<file path="config.mk">
export PLATFORM = asap7
export DESIGN_NAME = uart_debug_mem_flat
export DESIGN_NICKNAME = d
export VERILOG_FILES = /design/src/rtl/uart_debug_pkg.sv /design/src/rtl/uart_debug_mem_if.sv /design/src/rtl/uart_debug_btn_step.sv /design/src/rtl/uart_debug_mem.sv /design/src/flat_wrapper.sv
export SDC_FILE = /design/constraint.sdc
export NUM_CORES = 1
export LEC_CHECK = 0
export BUFFER_PORTS_ARGS = -buffer_cell BUFx2_ASAP7_75t_R
export CORE_ASPECT_RATIO = 1.75
export CORE_MARGIN = 2
export CORE_UTILIZATION = 57
export CORNER = TC
export DETAILED_ROUTE_END_ITERATION = 8
export PLACE_DENSITY = 0.79
export SLEW_MARGIN = 20
export SYNTH_ARGS = -nofsm -noshare
export SYNTH_HDL_FRONTEND = slang
export SYNTH_SLANG_ARGS = --single-unit
</file>
<file path="constraint.sdc">
# times in ps, capacitances in fF
create_clock -name clk -period 1910 [get_ports clk]
set_clock_uncertainty 15 [all_clocks]
set_input_delay 286.5 -clock clk [delete_from_list [all_inputs] [get_ports clk]]
set_output_delay 286.5 -clock clk [all_outputs]
set_load 1 [all_outputs]
</file>
<file path="src/rtl/uart_debug_pkg.sv">
// Shared types and constants for the uart_debug_mem debug target.
package uart_debug_pkg;

  typedef enum logic [1:0] {
    DISP_LAST_WR  = 2'd0,
    DISP_LAST_RD  = 2'd1,
    DISP_MEM_PAGE = 2'd2,
    DISP_PERF     = 2'd3
  } disp_mode_e;

  typedef enum logic {
    IDLE = 1'b0,
    WAIT = 1'b1
  } rd_state_e;

  localparam logic [31:0] DEFAULT_RDATA_C  = 32'hFCD09A23;
  localparam int unsigned MAX_READ_LATENCY = 4;

endpackage

</file>
<file path="src/rtl/uart_debug_mem_if.sv">
// Memory-side bus between uart_ip_memory_mapped (master) and uart_debug_mem (slave).
interface uart_debug_mem_if #(
  parameter int unsigned DW = 32,
  parameter int unsigned AW = 8
);
  logic          mem_we;
  logic [DW-1:0] mem_wdata;
  logic [AW-1:0] mem_waddr;
  logic          mem_re;
  logic [AW-1:0] mem_raddr;
  logic [DW-1:0] mem_rdata;
  logic          mem_rdy;

  modport master (
    output mem_we, mem_wdata, mem_waddr, mem_re, mem_raddr,
    input  mem_rdata, mem_rdy
  );

  modport slave (
    input  mem_we, mem_wdata, mem_waddr, mem_re, mem_raddr,
    output mem_rdata, mem_rdy
  );
endinterface

</file>
<file path="src/rtl/uart_debug_btn_step.sv">
// Pushbutton synchroniser with rising-edge detect; emits a one-cycle step pulse per press.
module uart_debug_btn_step (
  input  logic clk,
  input  logic arst,
  input  logic btn_i,
  output logic step_o
);
  logic sync1_q, sync1_d;
  logic sync2_q, sync2_d;
  logic prev_q, prev_d;

  always_comb begin
    sync1_d = btn_i;
    sync2_d = sync1_q;
    prev_d  = sync2_q;
  end

  always_ff @(posedge clk or posedge arst) begin
    if (arst) begin
      sync1_q <= 1'b0;
      sync2_q <= 1'b0;
      prev_q  <= 1'b0;
    end else begin
      sync1_q <= sync1_d;
      sync2_q <= sync2_d;
      prev_q  <= prev_d;
    end
  end

  assign step_o = sync2_q & ~prev_q;
endmodule

</file>
<file path="src/rtl/uart_debug_mem.sv">
// DEPTH-word debug register file with fixed-latency read handshake and 7-segment word select.
// Optional perf counters: define UART_DEBUG_MEM_PERF_CNT_EN.
module uart_debug_mem
  import uart_debug_pkg::*;
#(
  parameter int unsigned NUM_BYTES_DATA    = 4,
  parameter int unsigned NUM_BYTES_ADDRESS = 1,
  parameter int unsigned DEPTH             = 16,
  parameter int unsigned READ_LATENCY      = 1,
  parameter logic [31:0] DEFAULT_RDATA     = DEFAULT_RDATA_C
) (
  input  logic                 clk,
  input  logic                 arst,
  uart_debug_mem_if.slave      bus,
  input  logic [1:0]           disp_mode,
  input  logic                 page_btn,
  output logic [31:0]          seg_data
);
  localparam int unsigned DW   = 8 * NUM_BYTES_DATA;
  localparam int unsigned AW   = 8 * NUM_BYTES_ADDRESS;
  localparam int unsigned IdxW = (DEPTH > 1) ? $clog2(DEPTH) : 1;
  localparam int unsigned CntW = $clog2(MAX_READ_LATENCY);
  localparam logic [DW-1:0] DefRdata = DW'(DEFAULT_RDATA);

  logic [DW-1:0]   mem_q [DEPTH];
  logic [DW-1:0]   mem_d [DEPTH];
  rd_state_e       state_q, state_d;
  logic [CntW-1:0] cnt_q, cnt_d;
  logic [AW-1:0]   raddr_q, raddr_d;
  // rdata_q doubles as last_rd: both load the same value on every completed read.
  logic [DW-1:0]   rdata_q, rdata_d;
  logic [31:0]     last_wr_q, last_wr_d;
  logic [IdxW-1:0] disp_idx_q, disp_idx_d;
  logic [31:0]     seg_q, seg_d;
  logic            wr_ok, rd_ok, rd_done, step;
  logic [31:0]     perf_word;

  assign wr_ok = bus.mem_we && (32'(bus.mem_waddr) < DEPTH);
  assign rd_ok = 32'(raddr_q) < DEPTH;

  uart_debug_btn_step u_btn_step (
    .clk    (clk),
    .arst   (arst),
    .btn_i  (page_btn),
    .step_o (step)
  );

  always_comb begin
    mem_d     = mem_q;
    last_wr_d = last_wr_q;
    if (wr_ok) mem_d[bus.mem_waddr[IdxW-1:0]] = bus.mem_wdata;
    if (bus.mem_we) last_wr_d = 32'({bus.mem_wdata, bus.mem_waddr});
  end

  // Array is sampled at the completion edge, so writes up to the edge before it are visible.
  always_comb begin
    state_d = state_q;
    cnt_d   = cnt_q;
    raddr_d = raddr_q;
    rdata_d = rdata_q;
    rd_done = 1'b0;
    unique case (state_q)
      IDLE: begin
        if (bus.mem_re) begin
          raddr_d = bus.mem_raddr;
          cnt_d   = CntW'(READ_LATENCY - 1);
          state_d = WAIT;
        end
      end
      WAIT: begin
        if (cnt_q == '0) begin
          rdata_d = rd_ok ? mem_q[raddr_q[IdxW-1:0]] : DefRdata;
          rd_done = 1'b1;
          state_d = IDLE;
        end else begin
          cnt_d = cnt_q - CntW'(1);
        end
      end
      default: state_d = IDLE;
    endcase
  end

  always_comb begin
    disp_idx_d = disp_idx_q;
    if (step) disp_idx_d = (disp_idx_q == IdxW'(DEPTH - 1)) ? '0 : disp_idx_q + IdxW'(1);
  end

  always_comb begin
    seg_d = '0;
    unique case (disp_mode_e'(disp_mode))
      DISP_LAST_WR:  seg_d = last_wr_q;
      DISP_LAST_RD:  seg_d = 32'(rdata_q);
      DISP_MEM_PAGE: seg_d = 32'(mem_q[disp_idx_q]);
      DISP_PERF:     seg_d = perf_word;
      default:       seg_d = '0;
    endcase
  end

`ifdef UART_DEBUG_MEM_PERF_CNT_EN
  logic [15:0] wr_cnt_q, wr_cnt_d, rd_cnt_q, rd_cnt_d;

  always_comb begin
    wr_cnt_d = wr_cnt_q;
    rd_cnt_d = rd_cnt_q;
    if (wr_ok && (wr_cnt_q != 16'hFFFF)) wr_cnt_d = wr_cnt_q + 16'd1;
    if (rd_done && (rd_cnt_q != 16'hFFFF)) rd_cnt_d = rd_cnt_q + 16'd1;
  end

  always_ff @(posedge clk or posedge arst) begin
    if (arst) begin
      wr_cnt_q <= '0;
      rd_cnt_q <= '0;
    end else begin
      wr_cnt_q <= wr_cnt_d;
      rd_cnt_q <= rd_cnt_d;
    end
  end

  assign perf_word = {wr_cnt_q, rd_cnt_q};
`else
  assign perf_word = '0;
`endif

  always_ff @(posedge clk or posedge arst) begin
    if (arst) begin
      for (int unsigned i = 0; i < DEPTH; i++) mem_q[i] <= '0;
      state_q    <= IDLE;
      cnt_q      <= '0;
      raddr_q    <= '0;
      rdata_q    <= '0;
      last_wr_q  <= '0;
      disp_idx_q <= '0;
      seg_q      <= '0;
    end else begin
      mem_q      <= mem_d;
      state_q    <= state_d;
      cnt_q      <= cnt_d;
      raddr_q    <= raddr_d;
      rdata_q    <= rdata_d;
      last_wr_q  <= last_wr_d;
      disp_idx_q <= disp_idx_d;
      seg_q      <= seg_d;
    end
  end

  assign bus.mem_rdata = rdata_q;
  assign bus.mem_rdy   = (state_q == IDLE);
  assign seg_data      = seg_q;
endmodule

</file>
<file path="src/flat_wrapper.sv">
// flat-port wrapper written by rule: the top's interface ports become plain ports
module uart_debug_mem_flat import uart_debug_pkg::*;
#(
  parameter int unsigned NUM_BYTES_DATA    = 4,
  parameter int unsigned NUM_BYTES_ADDRESS = 1,
  parameter int unsigned DEPTH             = 16,
  parameter int unsigned READ_LATENCY      = 1,
  parameter logic [31:0] DEFAULT_RDATA     = DEFAULT_RDATA_C
)
  (clk, arst, disp_mode, page_btn, seg_data, bus_mem_we, bus_mem_wdata, bus_mem_waddr, bus_mem_re, bus_mem_raddr, bus_mem_rdata, bus_mem_rdy);
  uart_debug_mem_if #(.DW(32), .AW(8)) bus_i ();
  input  logic clk;
  input  logic arst;
  input  logic [1:0] disp_mode;
  input  logic page_btn;
  output logic [31:0] seg_data;
  input wire logic [$bits(bus_i.mem_we)-1:0] bus_mem_we;
  input wire logic [$bits(bus_i.mem_wdata)-1:0] bus_mem_wdata;
  input wire logic [$bits(bus_i.mem_waddr)-1:0] bus_mem_waddr;
  input wire logic [$bits(bus_i.mem_re)-1:0] bus_mem_re;
  input wire logic [$bits(bus_i.mem_raddr)-1:0] bus_mem_raddr;
  output wire logic [$bits(bus_i.mem_rdata)-1:0] bus_mem_rdata;
  output wire logic [$bits(bus_i.mem_rdy)-1:0] bus_mem_rdy;
  assign bus_i.mem_we = bus_mem_we;
  assign bus_i.mem_wdata = bus_mem_wdata;
  assign bus_i.mem_waddr = bus_mem_waddr;
  assign bus_i.mem_re = bus_mem_re;
  assign bus_i.mem_raddr = bus_mem_raddr;
  assign bus_mem_rdata = bus_i.mem_rdata;
  assign bus_mem_rdy = bus_i.mem_rdy;
  uart_debug_mem #(.NUM_BYTES_DATA(NUM_BYTES_DATA), .NUM_BYTES_ADDRESS(NUM_BYTES_ADDRESS), .DEPTH(DEPTH), .READ_LATENCY(READ_LATENCY), .DEFAULT_RDATA(DEFAULT_RDATA)) u_core (.clk(clk), .arst(arst), .bus(bus_i), .disp_mode(disp_mode), .page_btn(page_btn), .seg_data(seg_data));
endmodule
</file>
<file path="asap7_excerpts/config.mk">
# Excerpt of asap7/config.mk
# The design's config.mk overrides what is set with ?=.
export DONT_USE_CELLS          = *x1p*_ASAP7* *xp*_ASAP7*
export DONT_USE_CELLS          += SDF* ICG*
export MIN_ROUTING_LAYER       ?= M2
export MIN_CLK_ROUTING_LAYER   ?= M4
export MAX_ROUTING_LAYER       ?= M7
</file>
<file path="asap7_excerpts/tech.lef">
# Excerpt of asap7/lef/asap7_tech_1x_201209.lef
LAYER M1
  TYPE ROUTING ;
  DIRECTION VERTICAL ;
  PITCH 0.036 ;
  WIDTH 0.018 ;
END M1
LAYER M2
  TYPE ROUTING ;
  DIRECTION HORIZONTAL ;
  WIDTH 0.018 ;
  PITCH 0.045 0.036 ;
END M2
LAYER M3
  TYPE ROUTING ;
  DIRECTION VERTICAL ;
  PITCH 0.036 ;
  WIDTH 0.018 ;
END M3
LAYER M4
  TYPE ROUTING ;
  DIRECTION HORIZONTAL ;
  PITCH 0.048 ;
  WIDTH 0.024 ;
END M4
LAYER M5
  TYPE ROUTING ;
  DIRECTION VERTICAL ;
  PITCH 0.048 ;
  WIDTH 0.024 ;
END M5
LAYER M6
  TYPE ROUTING ;
  DIRECTION HORIZONTAL ;
  PITCH 0.064 ;
  WIDTH 0.032 ;
END M6
LAYER M7
  TYPE ROUTING ;
  DIRECTION VERTICAL ;
  PITCH 0.064 ;
  WIDTH 0.032 ;
  TYPE ROUTING ;
  DIRECTION VERTICAL ;
END M7
# Excerpt of asap7/lef/asap7sc7p5t_28_R_1x_220121a.lef
SITE asap7sc7p5t
  CLASS CORE ;
  SIZE 0.054 BY 0.270 ;
END asap7sc7p5t
</file>
<file path="asap7_excerpts/setRC.tcl">
# Excerpt of asap7/setRC.tcl
# Resistance in kohm and capacitance in fF, per um of wire. Final timing uses extracted values instead.
set_layer_rc -layer M2 -resistance 4.62311E-02 -capacitance 1.84542E-01
set_layer_rc -layer M3 -resistance 3.63251E-02 -capacitance 1.53955E-01
set_layer_rc -layer M4 -resistance 2.03083E-02 -capacitance 1.89434E-01
set_layer_rc -layer M5 -resistance 1.93005E-02 -capacitance 1.71593E-01
set_layer_rc -layer M6 -resistance 1.18619E-02 -capacitance 1.76146E-01
set_layer_rc -layer M7 -resistance 1.25311E-02 -capacitance 1.47030E-01
set_wire_rc -signal -resistance 3.23151E-02 -capacitance 1.73323E-01
set_wire_rc -clock -resistance 5.13971E-02 -capacitance 1.44549E-01
</file>
<file path="asap7_excerpts/cells.lib">
/* An excerpt, not the whole library; the values are those that the flow read. It holds, for a
   selection of cell families, the type with the most instances after synthesis of run 1. It also
   covers part of the worst setup path after synthesis of run 1. Delay tables are given for some
   arcs of that path, cut to the rows and columns near its slews and loads. Of an arc's conditions,
   only those that set its delay on the path are kept. Units and nominal conditions, the same in
   each file, are given once. Everything else is left out. */
/* asap7/lib/NLDM/asap7sc7p5t_INVBUF_RVT_TT_nldm_220122.lib.gz */
library (asap7sc7p5t_INVBUF_RVT_TT_nldm_211120) {
  delay_model : table_lookup;
  capacitive_load_unit (1,ff);
  leakage_power_unit : "1pW";
  time_unit : "1ps";
  voltage_unit : "1V";
  input_threshold_pct_fall : 50;
  input_threshold_pct_rise : 50;
  nom_temperature : 25;
  nom_voltage : 0.7;
  output_threshold_pct_fall : 50;
  output_threshold_pct_rise : 50;
  slew_lower_threshold_pct_fall : 10;
  slew_lower_threshold_pct_rise : 10;
  slew_upper_threshold_pct_fall : 90;
  slew_upper_threshold_pct_rise : 90;
  operating_conditions (PVT_0P7V_25C) {
    process : 1;
    temperature : 25;
    voltage : 0.7;
  }
  lu_table_template (delay_template_7x7_x1) {
    variable_1 : input_net_transition;
    variable_2 : total_output_net_capacitance;
  }
  cell (BUFx12f_ASAP7_75t_R) {
    area : 0.26244;
    pin (Y) {
      direction : output;
      function : "A";
      timing () {
        related_pin : "A";
        timing_sense : positive_unate;
        timing_type : combinational;
        cell_fall (delay_template_7x7_x1) {
          index_1 ("20, 40");
          index_2 ("5.76, 11.52");
          values ( \
            "21.6225, 23.9807", \
            "27.5888, 30.0249" \
          );
        }
      }
    }
    pin (A) {
      direction : input;
      capacitance : 2.34288;
    }
  }
  cell (BUFx6f_ASAP7_75t_R) {
    area : 0.1458;
    pin (Y) {
      direction : output;
      function : "A";
      timing () {
        related_pin : "A";
        timing_sense : positive_unate;
        timing_type : combinational;
        cell_fall (delay_template_7x7_x1) {
          index_1 ("10, 20");
          index_2 ("11.52, 23.04, 46.08");
          values ( \
            "23.7036, 30.4251, 43.2495", \
            "27.2467, 33.9522, 46.7578" \
          );
        }
      }
    }
    pin (A) {
      direction : input;
      capacitance : 1.20287;
    }
  }
}
/* asap7/lib/NLDM/asap7sc7p5t_OA_RVT_TT_nldm_211120.lib.gz */
library (asap7sc7p5t_OA_RVT_TT_nldm_211120) {
  lu_table_template (delay_template_7x7_x1) {
    variable_1 : input_net_transition;
    variable_2 : total_output_net_capacitance;
  }
  cell (OA21x2_ASAP7_75t_R) {
    area : 0.10206;
    leakage_power () {
      value : 177.822;
    }
    pin (Y) {
      direction : output;
      function : "(A1 * B) + (A2 * B)";
      timing () {
        related_pin : "B";
        timing_sense : positive_unate;
        timing_type : combinational;
        when : "(A1 * !A2)";
        cell_rise (delay_template_7x7_x1) {
          index_1 ("10, 20");
          index_2 ("1.44, 2.88, 5.76");
          values ( \
            "22.9436, 26.6196, 33.0126", \
            "25.2324, 28.9025, 35.2839" \
          );
        }
      }
    }
    pin (A1) {
      direction : input;
      capacitance : 0.554684;
    }
    pin (A2) {
      direction : input;
      capacitance : 0.584891;
    }
    pin (B) {
      direction : input;
      capacitance : 0.572654;
    }
  }
}
/* asap7/lib/NLDM/asap7sc7p5t_SEQ_RVT_TT_nldm_220123.lib */
library (asap7sc7p5t_SEQ_RVT_TT_nldm_220123) {
  cell (DFFASRHQNx1_ASAP7_75t_R) {
    area : 0.37908;
    leakage_power () {
      value : 288.555;
    }
    pin (QN) {
      direction : output;
      function : "IQN";
    }
    pin (CLK) {
      direction : input;
      capacitance : 0.462899;
    }
    pin (D) {
      direction : input;
      capacitance : 0.561679;
    }
    pin (RESETN) {
      direction : input;
      capacitance : 0.73979;
    }
    pin (SETN) {
      direction : input;
      capacitance : 1.07945;
    }
    ff (IQN,IQNN) {
      clear : "!SETN";
      clocked_on : "CLK";
      next_state : "!D";
      preset : "!RESETN";
    }
  }
}
/* asap7/lib/NLDM/asap7sc7p5t_SIMPLE_RVT_TT_nldm_211120.lib.gz */
library (asap7sc7p5t_SIMPLE_RVT_TT_nldm_211120) {
  lu_table_template (delay_template_7x7_x1) {
    variable_1 : input_net_transition;
    variable_2 : total_output_net_capacitance;
  }
  cell (NAND2x1_ASAP7_75t_R) {
    area : 0.08748;
    leakage_power () {
      value : 91.2355;
    }
    pin (Y) {
      direction : output;
      function : "(!A) + (!B)";
      timing () {
        related_pin : "B";
        timing_sense : negative_unate;
        timing_type : combinational;
        cell_rise (delay_template_7x7_x1) {
          index_1 ("10, 20");
          index_2 ("0.72, 1.44");
          values ( \
            "10.162, 13.1686", \
            "13.3084, 16.7799" \
          );
        }
      }
    }
    pin (A) {
      direction : input;
      capacitance : 0.990183;
    }
    pin (B) {
      direction : input;
      capacitance : 0.990331;
    }
  }
  cell (OR3x2_ASAP7_75t_R) {
    area : 0.10206;
    pin (Y) {
      direction : output;
      function : "(A) + (B) + (C)";
      timing () {
        related_pin : "C";
        timing_sense : positive_unate;
        timing_type : combinational;
        cell_fall (delay_template_7x7_x1) {
          index_1 ("10, 20");
          index_2 ("2.88, 5.76");
          values ( \
            "40.3225, 46.9183", \
            "42.3487, 48.9779" \
          );
        }
      }
    }
    pin (A) {
      direction : input;
      capacitance : 0.59146;
    }
    pin (B) {
      direction : input;
      capacitance : 0.551112;
    }
    pin (C) {
      direction : input;
      capacitance : 0.58047;
    }
  }
  cell (OR4x1_ASAP7_75t_R) {
    area : 0.10206;
    pin (Y) {
      direction : output;
      function : "(A) + (B) + (C) + (D)";
      timing () {
        related_pin : "D";
        timing_sense : positive_unate;
        timing_type : combinational;
        cell_fall (delay_template_7x7_x1) {
          index_1 ("5, 10, 20, 40");
          index_2 ("0.72, 1.44");
          values ( \
            "36.674, 40.7448", \
            "37.6846, 41.7428", \
            "39.549, 43.6281", \
            "42.9612, 47.0284" \
          );
        }
      }
    }
    pin (A) {
      direction : input;
      capacitance : 0.596175;
    }
    pin (B) {
      direction : input;
      capacitance : 0.551855;
    }
    pin (C) {
      direction : input;
      capacitance : 0.547777;
    }
    pin (D) {
      direction : input;
      capacitance : 0.567232;
    }
  }
}
</file>
* Word-level counts from Yosys, hierarchy flattened *
Cells that the tools add are included.

storage, ports and cells
  input port bits = 55
  word-level logic and storage cells = 71
  output and inout bits = 65
  flip-flop bits (word level) = 626

cells by class
  $lt $le $gt $ge = 6
  $add $sub $neg = 2
  mux-type cells = 18
  bitwise logic cells = 6
  eq/ne operators = 6
  reductions and logical operators = 7

operators with widths
  kind                                                                   number
  512-bit bitwise mux                                                    1
  32-bit binary-select mux with 4-bit select                             2
  32-bit 2-to-1 mux                                                      6
  32-bit demux with 4-bit select                                         1
  32-bit one-hot mux with 4 select lines                                 1
  8-bit by 5-bit < comparator with 1-bit output, second input constant   2
  5-bit >= comparator, second input constant                             3
  4-bit NOT with 5-bit output                                            3
  2-bit AND reduction                                                    3
  5-bit by 1-bit < comparator with 1-bit output, second input constant   1
  4-bit by 1-bit adder with 4-bit output, second input constant          1
  2-bit equality test, second input constant                             2
  4-bit equality test, second input constant                             1
  2-bit logical NOT                                                      2
  2-bit 2-to-1 mux                                                       2
  4-bit 2-to-1 mux                                                       1
  2-bit != test, second input constant                                   2
  2-bit one-hot mux with 2 select lines                                  1
  2-bit by 1-bit equality test with 1-bit output, second input constant  1
  1-bit logical AND                                                      2
  1-bit 2-to-1 mux                                                       2
  1-bit NOT                                                              2
  1-bit one-hot mux with 2 select lines                                  1
  2-bit by 1-bit subtractor with 2-bit output, second input constant     1
  1-bit AND                                                              1

* Longest topological paths before layout *
Gate-level depths: netlist of run 1.

  word-level depth = 6
  depth in mapped cells = 8
  depth with buffers taken out = 5

* Modules after synthesis *
A second synthesis of run 1 with hierarchy kept.

second synthesis, totals
  cells, all modules = 3820
  area, all modules = 531.237 um^2

by module, submodules not included
  module               instances  seq. area each (um^2)  cells an instance  area each (um^2)
  uart_debug_mem       1          236.167                3812               529.735
  uart_debug_btn_step  1          1.137                  8                  1.502

* Worst setup path before layout of run 1 *
No wires, ideal clock.

  path type = input port to flip-flop
  start point = input bus_mem_waddr[7]
  end point = register u_core.mem_q[457] (netlist bit)
  data arrival time = 497.5 ps
  setup slack = 1378.7 ps
  cell stages on the path = 7
  path buffers = 2
  library setup time = 18.8 ps
  data required time = 1876.2 ps
  cells stage by stage = OR4x1 OR3x2 OR4x1 BUFx6f BUFx12f NAND2x1 OA21x2

on the way
  cells in the longest elaborated chain, start to end = 2

ends and longest elaborated chain
  item                                           RTL line               RTL
  start: declaration                             flat_wrapper.sv:19     input wire logic [$bits(bus_i.mem_waddr)-1:0] bus_mem_waddr;
  8-bit by 5-bit < comparator with 1-bit output  uart_debug_mem.sv:38   assign wr_ok = bus.mem_we && (32'(bus.mem_waddr) < DEPTH);
  1-bit logical AND                              uart_debug_mem.sv:38
  end signal: assignment                         uart_debug_mem.sv:135  mem_q <= mem_d;
  end: declaration                               uart_debug_mem.sv:25   logic [DW-1:0] mem_q [DEPTH];

Every way passes these cells.
A chain may end at the register's enable or synchronous reset.

* Worst setup path in the final report of run 1 *
  start point = input bus_mem_we
  end point = register u_core.mem_q[462] (netlist bit)

on the way
  cells in the longest elaborated chain, start to end = 1

ends and longest elaborated chain
  item                RTL line              RTL
  start: declaration  flat_wrapper.sv:17    input wire logic [$bits(bus_i.mem_we)-1:0] bus_mem_we;
  1-bit logical AND   uart_debug_mem.sv:38

Every way passes these cells.

* Use of the excerpt's cells after synthesis of run 1 *
cells by type
  cell                           number  area of all instances (um^2)
  NAND2x1                        991     86.693
  DFFASRHQNx1                    626     237.304
  OA21x2                         553     56.439
  OR4x1                          98      10.002
  BUFx12f                        24      6.299
  BUFx6f                         17      2.479
  OR3x2                          2       0.204
  types not in the excerpt (24)  1499    136.002
  total                          3810    535.421

* Cell delays on the worst setup path before layout of run 1 *
No wires, ideal clock.

launch
  path type = input port to flip-flop
  input arrival = 286.5 ps

arc by arc
  cell     timing arc  edge in and out  slew at the input (ps)  fanout  load (fF)  arc delay (ps)
  OR4x1    D -> Y      fall -> fall     0.0                     2       1.16       38.2
  OR3x2    C -> Y      fall -> fall     17.2                    8       4.48       45.5
  OR4x1    D -> Y      fall -> fall     24.9                    1       1.20       43.1
  BUFx6f   A -> Y      fall -> fall     17.6                    10      14.00      27.8
  BUFx12f  A -> Y      fall -> fall     20.6                    10      9.90       23.5
  NAND2x1  B -> Y      fall -> rise     11.3                    1       0.57       10.0
  OA21x2   B -> Y      rise -> rise     19.6                    1       0.56       22.9

end of the path
  data arrival time = 497.5 ps
  data required time = 1876.2 ps
  setup slack = 1378.7 ps

==> impl_metrics.env, run 1 <==
export IMPL_cts_tree="done"
export IMPL_rsz0062_at_grt="no"
export IMPL_vias=38617
export IMPL_first_pass_iters=4
export IMPL_grt_pass1_wl_um=20000
export IMPL_fin_util_pct=61.1
export IMPL_clockPowerShare_pct=22.5
export IMPL_final_nets=4360
export IMPL_post_cts_resize_count=0
export IMPL_wl_m3_um=7170
export IMPL_yosys_area_share_simple_pct=20.9
export IMPL_synth_area_leaders="DFFASRHQNx1, NAND2x1, OA21x2"
export IMPL_layout_drive_gt1_share_pct=31.7
export IMPL_place_congestion=0.586
export IMPL_syn_area_um2=535
export IMPL_cp_common_cell="BUFx3"
export IMPL_min_from="u_core.u_btn_step.sync1_q"
export IMPL_clockBufferDepth=3
export IMPL_cp_cell_sequence="BUFx2 -> INVx2 -> BUFx3 -> OR3x2 -> OR4x1 -> BUFx3 -> NAND2x1 -> OA21x2"
export IMPL_clk_latency_ps=111
export IMPL_worstSetupPathType="input pin to flip-flop"
export IMPL_routed_wl_um=13700
export IMPL_grt_start_max_net_pins=149
export IMPL_postPlaceCellArea_um2=553
export IMPL_dieArea_um2=1210
export IMPL_worstMarginPinSlew_ps=280
export IMPL_cp_startpoint="bus_mem_we"
export IMPL_stdcell_area_um2=568
export IMPL_holdCritPathClass="flip-flop to flip-flop"
export IMPL_cts_clk_slew_worst_paths_ps=19
export IMPL_max_freq_mhz=1410
export IMPL_clock_sinks=626
export IMPL_powerDensity_nw_per_um2=2130
export IMPL_r2r_cells=7
export IMPL_worst_ep_required_time_ps=1977
export IMPL_yosysWarnings=1
export IMPL_synth_compound_area_share_pct=25.8
export IMPL_wl_m2_um=3940
export IMPL_num_rows=149
export IMPL_grt_pass1_vias=33756
export IMPL_combPwrFrac_pct=44.0
export IMPL_core_area_um2=930
export IMPL_grt_total_usage_pct=13.2
export IMPL_r2r_start="u_core.raddr_q[0]"
export IMPL_io_pins=120
export IMPL_critPathSlowestCell="OR4x1"
export IMPL_synth_comb_area_leader="compound AO/OA/AOI/OAI gates"
export IMPL_fp_dieH_um=44.5
export IMPL_wl_per_cell_um=2.96
export IMPL_power_leakage_nw=459
export IMPL_yosysTopAreaCellShare_pct=44.3
export IMPL_startpoint_type="input pin"
export IMPL_arrival_ps=779
export IMPL_htree_levels=1
export IMPL_ir_drop_uv=1620
export IMPL_finalCritPeriodShare_pct=37.3
export IMPL_cp_endpoint="u_core.mem_q[462]"
export IMPL_hold_viol=0
export IMPL_area_delta_synth_final_pct=6.03
export IMPL_fin_tns_setup_ps=0
export IMPL_p_switching_mw=0.459
export IMPL_hpwl_um=8270
export IMPL_slew_violations=0
export IMPL_synth_fa_ha_area_share_pct=0
export IMPL_post_cts_setup_buffers=0
export IMPL_postCtsHoldBufs=0
export IMPL_avgSynthCellArea_um2=0.141
export IMPL_synth_cell_types=31
export IMPL_diodes=0
export IMPL_yosys_register_bits=626
export IMPL_seq_area_frac_synth_pct=44.3
export IMPL_portBuffers=119
export IMPL_n_fill_cell=4874
export IMPL_cts_buffers=31
export IMPL_via_per_inst=8.35
export IMPL_intPower_mw=0.752
export IMPL_multi_input_area_um2=250
export IMPL_switching_share_pct=37.9
export IMPL_p_seq_share_pct=33.5
export IMPL_reg2reg_slack_ps=1352
export IMPL_r2r_end="u_core.bus.mem_rdata[15]"
export IMPL_hold_slack_ps=32.1
export IMPL_critPathCaptureType="flip-flop"
export IMPL_drc=0
export IMPL_clockRootBuffer="BUFx8"
export IMPL_drv_cap=0
export IMPL_grt_overflow=0
export IMPL_cp_slowest_stage_delay_ps=114
export IMPL_start_util_pct=57.6
export IMPL_ant_nets=0
export IMPL_routed_wl_m4_um=2100
export IMPL_worstPathMaxFanout=58
export IMPL_status="finished, final reports clean"
export IMPL_finalSetupViolations=0
export IMPL_fin_crit_ps=712
export IMPL_yosys_area_top_type="DFFASRHQNx1"
export IMPL_relSlewSlack_pct=12.6
export IMPL_drtIter0Drc=1158
export IMPL_dieWidth_um=27.2
export IMPL_register_area_um2=237
export IMPL_synth_xor_area_share_pct=0.0599
export IMPL_postSynthCellCount=3810
## worst min path at each step
stage | end | slack, ps | depth (start not counted)
2_1_floorplan | u_core.u_btn_step.prev_d | 32 | 1
3_3_place_gp | u_core.u_btn_step.prev_d | 33 | 1
3_5_place_dp | u_core.u_btn_step.prev_d | 33 | 1
4_1_cts | u_core.u_btn_step.prev_d | 33 | 1
5_1_grt | u_core.u_btn_step.prev_d | 34 | 1
6_report | u_core.u_btn_step.prev_d | 32 | 1
## final cells by class
cell class,count,area share (%)
multi-input combinational,2508,44.1
sequential,626,41.8
tie,626,4.82
timing repair buffer,182,2.72
inverter,330,2.58
clock buffer,42,2.02
tap,298,1.53
clock inverter,15,0.421
## metrics by stage
stage	cells	setup WS (ps)	total power [mW]
2_1_floorplan	4435	739	0.872
3_3_place_gp	4567	1104	0.935
3_5_place_dp	4567	1101	0.936
4_1_cts	4624	1213	1.20
5_1_grt	4627	1191	1.24
6_report	4627	1198	1.21
## power groups by stage
stage | combinational (mW) | sequential [mW] | clock [mW]
CTS | 0.523 | 0.406 | 0.272
global placement | 0.520 | 0.414 | 0
finish | 0.533 | 0.405 | 0.273
detailed placement | 0.522 | 0.415 | 0
floorplan | 0.455 | 0.417 | 0
global route | 0.546 | 0.407 | 0.283
## routing by layer
metal  GRT usage (%)  vias to the layer above  part of all wire, %
M1                 -                    13306                    -
M2              28.5                    21766                   29
M3              29.1                     3237                   52
M4              3.26                      306                   15
M5              2.98                        2                  3.4
M6                 0                        0                0.015
M7                 0                        -                    0
## placed cells by master, fill, tap and decap left out, types with 2 or more instances in the layout
master	Yosys	final
NAND2x1	991	991
DFFASRHQNx1	626	626
TIEHIx1	1	626
OA21x2	553	553
OA211x2	395	395
INVx1	328	324
AO21x1	152	152
BUFx2	238	120
AND2x2	113	113
OR4x1	98	98
AO221x1	57	57
BUFx3	19	54
AO222x2	34	34
NOR2x1	32	32
BUFx16f	0	30
AO33x2	14	14
OR3x1	12	12
INVx3	0	9
OAI22x1	9	9
BUFx8	0	8
AOI22x1	7	7
OA222x2	7	7
AOI221x1	7	7
OR2x2	7	7
AOI21x1	7	7
BUFx10	0	7
AND3x1	6	6
BUFx6f	17	4
INVx2	2	3
XNOR2x2	2	2
OR3x2	2	2
OAI21x1	2	2
INVx8	0	2
CKINVDCx6p67	0	2
## logic make-up (layout without fill, tap and decap cells)
kind of cell | count (synthesis) | count (layout)
buf+inv | 675 | 569
flops | 626 | 626
simple gates | 1262 | 1262
other cells | 1 | 626
xor+xnor | 2 | 2
compound gates | 1244 | 1244
## worst max-delay path, delay by kind of cell
family | cells | cell delay (ps)
AND/OR/NAND/NOR | 3 | 225
buffers and inverters | 4 | 192
AO/OA/AOI/OAI | 1 | 27
## synth_stat cells (all sizes together)
cell type and count:
NAND2 991, DFFASRHQN 626, OA21 553, OA211 395
BUF 345, INV 330, AO21 152, AND2 113
OR4 98, AO221 57, AO222 34, NOR2 32
AO33 14, OR3 14, OAI22 9, AOI21 7
AOI221 7, AOI22 7, OA222 7, OR2 7
AND3 6, OAI21 2, XNOR2 2, AND4 1
TIEHI 1
## flip-flops by register name, indices dropped and copies added, names as in the netlist
register	count
u_core.bus.mem_rdata	32
u_core.u_btn_step.sync1_q	1
u_core.state_q	1
u_core.seg_data	32
u_core.raddr_q	8
u_core.mem_q	512
u_core.u_btn_step.prev_d	1
u_core.cnt_q	2
u_core.u_btn_step.prev_q	1
u_core.last_wr_q	32
u_core.disp_idx_q	4
Note: power is estimated with default switching activity, not from simulation.
==> inputs of run 2 (changes only) <==
==> constraint.sdc (replaced) <==
# times in ps, capacitances in fF
create_clock -name clk -period 612 [get_ports clk]
set_clock_uncertainty 15 [all_clocks]
set_input_delay 91.8 -clock clk [delete_from_list [all_inputs] [get_ports clk]]
set_output_delay 91.8 -clock clk [all_outputs]
set_load 1 [all_outputs]
==> run 2 against run 1 <==
Effect of this change: final area increased by 0.78%; highest routed layer unchanged; power increased to 3.1 times the previous value; combinational power increased to 3.2 times the previous value; sequential power increased to 3.1 times the previous value; die area unchanged.
==> impl_metrics.env, run 2 (same netlist as run 1, synthesis figures left out) <==
export IMPL_status="finished, final reports clean"
export IMPL_num_rows=149
export IMPL_area_delta_synth_final_pct=6.86
export IMPL_dieArea_um2=1210
export IMPL_worstSetupPathType="flip-flop to flip-flop"
export IMPL_min_path_cells=3
export IMPL_wl_per_cell_um=2.92
export IMPL_cts_tree="done"
export IMPL_worst_ep_required_time_ps=690
export IMPL_grt_start_max_net_pins=140
export IMPL_hold_viol=0
export IMPL_dp_slack_ps=147
export IMPL_layout_commonest_cell="NAND2x1"
export IMPL_diodes=0
export IMPL_min_from="bus_mem_raddr[0]"
export IMPL_start_util_pct=57.6
export IMPL_reg2reg_slack_ps=112
export IMPL_grt_overflow=0
export IMPL_drtIter0Drc=1296
export IMPL_startpoint_type="flip-flop"
export IMPL_ant_nets=0
export IMPL_core_area_um2=930
export IMPL_whs_endpoint="u_core.raddr_q[0]"
export IMPL_grt_pass1_vias=33142
export IMPL_hpwl_um=8580
export IMPL_post_cts_setup_buffers=0
export IMPL_n_fill_cell=4993
export IMPL_clock_sinks=626
export IMPL_drc=0
export IMPL_max_freq_mhz=2000
export IMPL_clockBufferDepth=3
export IMPL_place_congestion=0.594
export IMPL_r2r_cells=5
export IMPL_finalSetupViolations=0
export IMPL_rsz0062_at_grt="no"
export IMPL_stdcell_area_um2=572
export IMPL_holdCritPathClass="input pin to flip-flop"
export IMPL_clockRootBuffer="BUFx8"
export IMPL_critPathCaptureType="flip-flop"
export IMPL_r2r_end="u_core.bus.mem_rdata[16]"
export IMPL_slew_violations=0
export IMPL_cts_clk_slew_worst_paths_ps=20
export IMPL_fin_util_pct=61.5
export IMPL_layout_drive_gt1_share_pct=32.4
export IMPL_fin_crit_ps=500
export IMPL_finalCritPeriodShare_pct=81.7
export IMPL_via_per_inst=8.28
export IMPL_routed_wl_um=13600
export IMPL_dieWidth_um=27.2
export IMPL_ir_drop_uv=2880
export IMPL_fp_dieH_um=44.5
export IMPL_register_area_um2=237
export IMPL_worstPathMaxFanout=100
export IMPL_largest_reg_flops=512
export IMPL_first_pass_iters=4
export IMPL_post_cts_resize_count=0
export IMPL_io_pins=120
export IMPL_htree_levels=1
export IMPL_postCtsHoldBufs=18
export IMPL_vias=38675
export IMPL_worst_slack_ps=112
export IMPL_relSlewSlack_pct=13.9
export IMPL_regMostFlops="u_core.mem_q"
export IMPL_fin_tns_setup_ps=0
export IMPL_clk_latency_ps=109
export IMPL_final_nets=4407
export IMPL_grt_total_usage_pct=13.1
export IMPL_r2r_start="u_core.raddr_q[0]"
export IMPL_portBuffers=119
export IMPL_cts_buffers=31
export IMPL_arrival_ps=578
export IMPL_postPlaceCellArea_um2=557
export IMPL_powerDensity_nw_per_um2=6630
export IMPL_drv_cap=0
export IMPL_multi_input_area_um2=250
export IMPL_worstMarginPinSlew_ps=275
export IMPL_final_cell_mix="NAND2x1, DFFASRHQNx1, TIEHIx1, OA21x2, OA211x2"
export IMPL_grt_pass1_wl_um=19900
export IMPL_power_leakage_nw=467
==> run 2: cell count changes in the layout (fill, tap and decap cells not counted), moves of 2 or more <==
cell	delta
INVx8	-2
BUFx2	+20
BUFx3	+4
INVx4	+2
BUFx24	+2
BUFx6f	+22
INVx3	+2
BUFx8	-3
BUFx16f	-2
==> run 2: worst max-delay path, stage by stage (launching register included) <==
cell and delay (ps):
DFFASRHQNx1 101, BUFx10 56, BUFx6f 50, OA211x2 79
OR4x1 37, AO222x2 42
==> run 2: worst max-delay path by stage <==
stage                      startpoint                  endpoint  slack (ps)  cells past startpoint
finish              u_core.raddr_q[0]  u_core.bus.mem_rdata[16]         112                      5
global placement     bus_mem_waddr[7]          u_core.mem_q[13]         150                      7
detailed placement   bus_mem_waddr[6]         u_core.mem_q[250]         147                      7
CTS                 u_core.raddr_q[2]  u_core.bus.mem_rdata[16]         178                      4
floorplan                        arst   u_core.bus.mem_rdata[0]          76                      1
global route        u_core.raddr_q[0]  u_core.bus.mem_rdata[16]         144                      5
==> run 2: where the power goes <==
part	switching, mW	total (mW)	internal [mW]
clock	0.435	0.826	0.391
combinational	0.914	1.70	0.785
sequential	0.0857	1.26	1.18
total	1.43	3.79	2.36
==> run 2: layer usage <==
layer	track usage [%]	wire [um]
M7	0.00453	0
M2	29.2	3970
M5	2.01	328
M3	28.9	7230
M4	3.20	2130
M6	0.00511	1
==> run 2: stage by stage <==
stage | hold slack, ps | power, mW | std cells
2_1_floorplan | 31.6 | 2.71 | 4435
4_1_cts | 0.309 | 3.75 | 4667
3_3_place_gp | 37.4 | 2.94 | 4594
3_5_place_dp | 37.3 | 2.95 | 4594
5_1_grt | 1.82 | 3.86 | 4672
6_report | 6.12 | 3.79 | 4672
==> run 2: final cells by class <==
type,instances,share of cell area [%]
inverter,330,2.57
multi-input combinational,2508,43.8
clock buffer,39,1.91
tie,626,4.79
sequential,626,41.5
timing repair buffer,229,3.66
clock inverter,16,0.321
tap,298,1.52
==> inputs of run 3 (changes only) <==
--- a/config.mk
+++ b/config.mk
@@ -11,7 +11,7 @@
 export CORE_UTILIZATION = 57
 export CORNER = TC
 export DETAILED_ROUTE_END_ITERATION = 8
-export PLACE_DENSITY = 0.79
+export PLACE_DENSITY = 0.76
 export SLEW_MARGIN = 20
 export SYNTH_ARGS = -nofsm -noshare
 export SYNTH_HDL_FRONTEND = slang
==> constraint.sdc (replaced) <==
# times in ps, capacitances in fF
create_clock -name clk -period 517 [get_ports clk]
set_clock_uncertainty 15 [all_clocks]
set_input_delay 77.55 -clock clk [delete_from_list [all_inputs] [get_ports clk]]
set_output_delay 77.55 -clock clk [all_outputs]
set_load 1 [all_outputs]
==> run 3 against run 2 <==
Effect of this change: the run now ends with max-slew violations unresolved; routed wire length is 4.5% higher; sequential power is 19% higher; fmax is 10% higher; count of clock-buffer cells in the layout is 2 lower; final area is 1.4% higher; critical path depth is 1 higher; largest power group unchanged.
==> impl_metrics.env, run 3 (same netlist as run 1, synthesis figures left out) <==
export IMPL_ir_drop_uv=6380
export IMPL_routed_wl_um=14300
export IMPL_n_fill_cell=5020
export IMPL_cts_buffers=31
export IMPL_place_congestion=0.601
export IMPL_via_per_inst=8.38
export IMPL_clockPowerShare_pct=21.8
export IMPL_holdCritPathClass="input pin to flip-flop"
export IMPL_relSlewSlack_pct=-5.69
export IMPL_layout_drive_gt1_share_pct=33.7
export IMPL_worstMarginPinSlew_ps=338
export IMPL_fp_dieH_um=44.5
export IMPL_post_cts_resize_count=0
export IMPL_finalSetupViolations=0
export IMPL_critPathCaptureType="flip-flop"
export IMPL_hpwl_um=8960
export IMPL_hold_viol=0
export IMPL_wl_per_cell_um=3.00
export IMPL_grt_total_usage_pct=13.7
export IMPL_final_nets=4489
export IMPL_worstSetupPathType="flip-flop to flip-flop"
export IMPL_clockBufferDepth=3
export IMPL_intPower_mw=2.81
export IMPL_combPwrFrac_pct=45.2
export IMPL_htree_levels=1
export IMPL_clk_latency_ps=113
export IMPL_p_seq_share_pct=33.0
export IMPL_final_cell_mix="NAND2x1, DFFASRHQNx1, TIEHIx1, OA21x2, OA211x2"
export IMPL_regMostFlops="u_core.mem_q"
export IMPL_slew_violations=40
export IMPL_layout_commonest_cell="NAND2x1"
export IMPL_dieArea_um2=1210
export IMPL_drc=0
export IMPL_fin_tns_setup_ps=0
export IMPL_num_rows=149
export IMPL_arrival_ps=524
export IMPL_drtIter0Drc=1201
export IMPL_grt_pass1_wl_um=20700
export IMPL_finalCritPeriodShare_pct=88.0
export IMPL_rsz0062_at_grt="no"
export IMPL_max_freq_mhz=2200
export IMPL_cp_cell_sequence="BUFx6f -> BUFx10 -> NAND2x1 -> OA211x2 -> OR4x1 -> AO221x1"
export IMPL_switching_share_pct=38.3
export IMPL_grt_overflow=0
export IMPL_worst_ep_required_time_ps=587
export IMPL_startpoint_type="flip-flop"
export IMPL_worstPathMaxFanout=106
export IMPL_ant_nets=0
export IMPL_area_delta_synth_final_pct=8.34
export IMPL_portBuffers=119
export IMPL_post_cts_setup_buffers=0
export IMPL_p_switching_mw=1.74
export IMPL_io_pins=120
export IMPL_cts_tree="done"
export IMPL_fin_crit_ps=455
export IMPL_violations="max-slew violations"
export IMPL_dieWidth_um=27.2
export IMPL_vias=39879
export IMPL_powerDensity_nw_per_um2=7850
export IMPL_clockRootBuffer="BUFx8"
export IMPL_largest_reg_flops=512
export IMPL_power_leakage_nw=477
export IMPL_cp_slowest_stage_delay_ps=75
export IMPL_grt_pass1_vias=34047
export IMPL_core_area_um2=930
export IMPL_diodes=0
export IMPL_start_util_pct=57.6
export IMPL_critPathSlowestCell="DFFASRHQNx1"
export IMPL_hold_slack_ps=6.34
export IMPL_cts_clk_slew_worst_paths_ps=23
export IMPL_drv_cap=0
export IMPL_grt_start_max_net_pins=107
export IMPL_fin_util_pct=62.4
export IMPL_clock_sinks=626
export IMPL_status="complete, but fails checks"
export IMPL_postCtsHoldBufs=74
export IMPL_first_pass_iters=7
[run 3: cell types whose count changed in the layout (fill, tap and decap cells not counted), moves of 3 or more]
cell	before	now
CKINVDCx5p33	0	3
BUFx2	140	196
INVx5	1	4
BUFx6f	26	39
BUFx3	58	68
INVx3	11	6
[run 3: final cells by class]
cell class / instances / area, um2 / share of cell area, %
clock buffers: 37 / 10.5 / 1.81
clock inverters: 21 / 3.03 / 0.523
inverters: 330 / 14.9 / 2.57
multi-input cells: 2508 / 250 / 43.2
flip-flops and latches: 626 / 237 / 40.9
well taps: 298 / 8.69 / 1.50
tie cells: 626 / 27.4 / 4.72
repair buffers: 311 / 27.9 / 4.81
[run 3: path summary, 6_finish.rpt]
| kind | startpoint | endpoint | cells past startpoint | slack (ps) |
|---|---|---|---|---|
| worst max-delay path | u_core.disp_idx_q[0] | u_core.seg_data[17] | 6 | 62 |
| worst min-delay path | bus_mem_wdata[23] | u_core.mem_q[23] | 2 | 6 |
| worst max register to register | u_core.disp_idx_q[0] | u_core.seg_data[17] | 6 | 62 |
| worst min register to register | u_core.u_btn_step.sync1_q | u_core.u_btn_step.prev_d | 1 | 31 |
| max in group asynchronous | arst | u_core.mem_q[93] | 6 | 274 |
| min in group asynchronous | arst | u_core.mem_q[14] | 5 | 20 |
[run 3: power groups by stage]
stage	logic [mW]	registers [mW]	clock network, mW
floorplan	1.68	1.52	0
global placement	2.00	1.53	0
detailed placement	2.00	1.53	0
CTS	2.02	1.50	0.990
global route	2.11	1.50	1.03
finish	2.06	1.50	0.994
[run 3: layer usage]
| metal | up-vias | track usage [%] | wire, um |
|---|---|---|---|
| M3 | 3392 | 30.1 | 7510 |
| M5 | 4 | 2.46 | 368 |
| M2 | 22619 | 30.5 | 4230 |
| M1 | 13565 | - | - |
| M4 | 299 | 3.39 | 2150 |
| M6 | 0 | 0 | 1 |
| M7 | - | 0.0136 | 0 |
[run 3: stage by stage]
| step | std cells | power, mW | setup slack [ps] | area [um2] |
|---|---|---|---|---|
| 5_1_grt | 4757 | 4.64 | 100 | 580 |
| 6_report | 4757 | 4.55 | 62.2 | 580 |
| 3_3_place_gp | 4622 | 3.53 | 73.4 | 561 |
| 2_1_floorplan | 4435 | 3.20 | 83.9 | 563 |
| 3_5_place_dp | 4622 | 3.53 | 70.1 | 561 |
| 4_1_cts | 4754 | 4.51 | 110 | 579 |
[run 3: critical path, delay by kind of cell (launching register included)]
| family | cells | cell delay, ps |
|---|---|---|
| buffers and inverters | 2 | 85 |
| DFF | 1 | 75 |
| and+or+nand+nor | 2 | 75 |
| AOI/OAI and AO/OA | 2 | 62 |
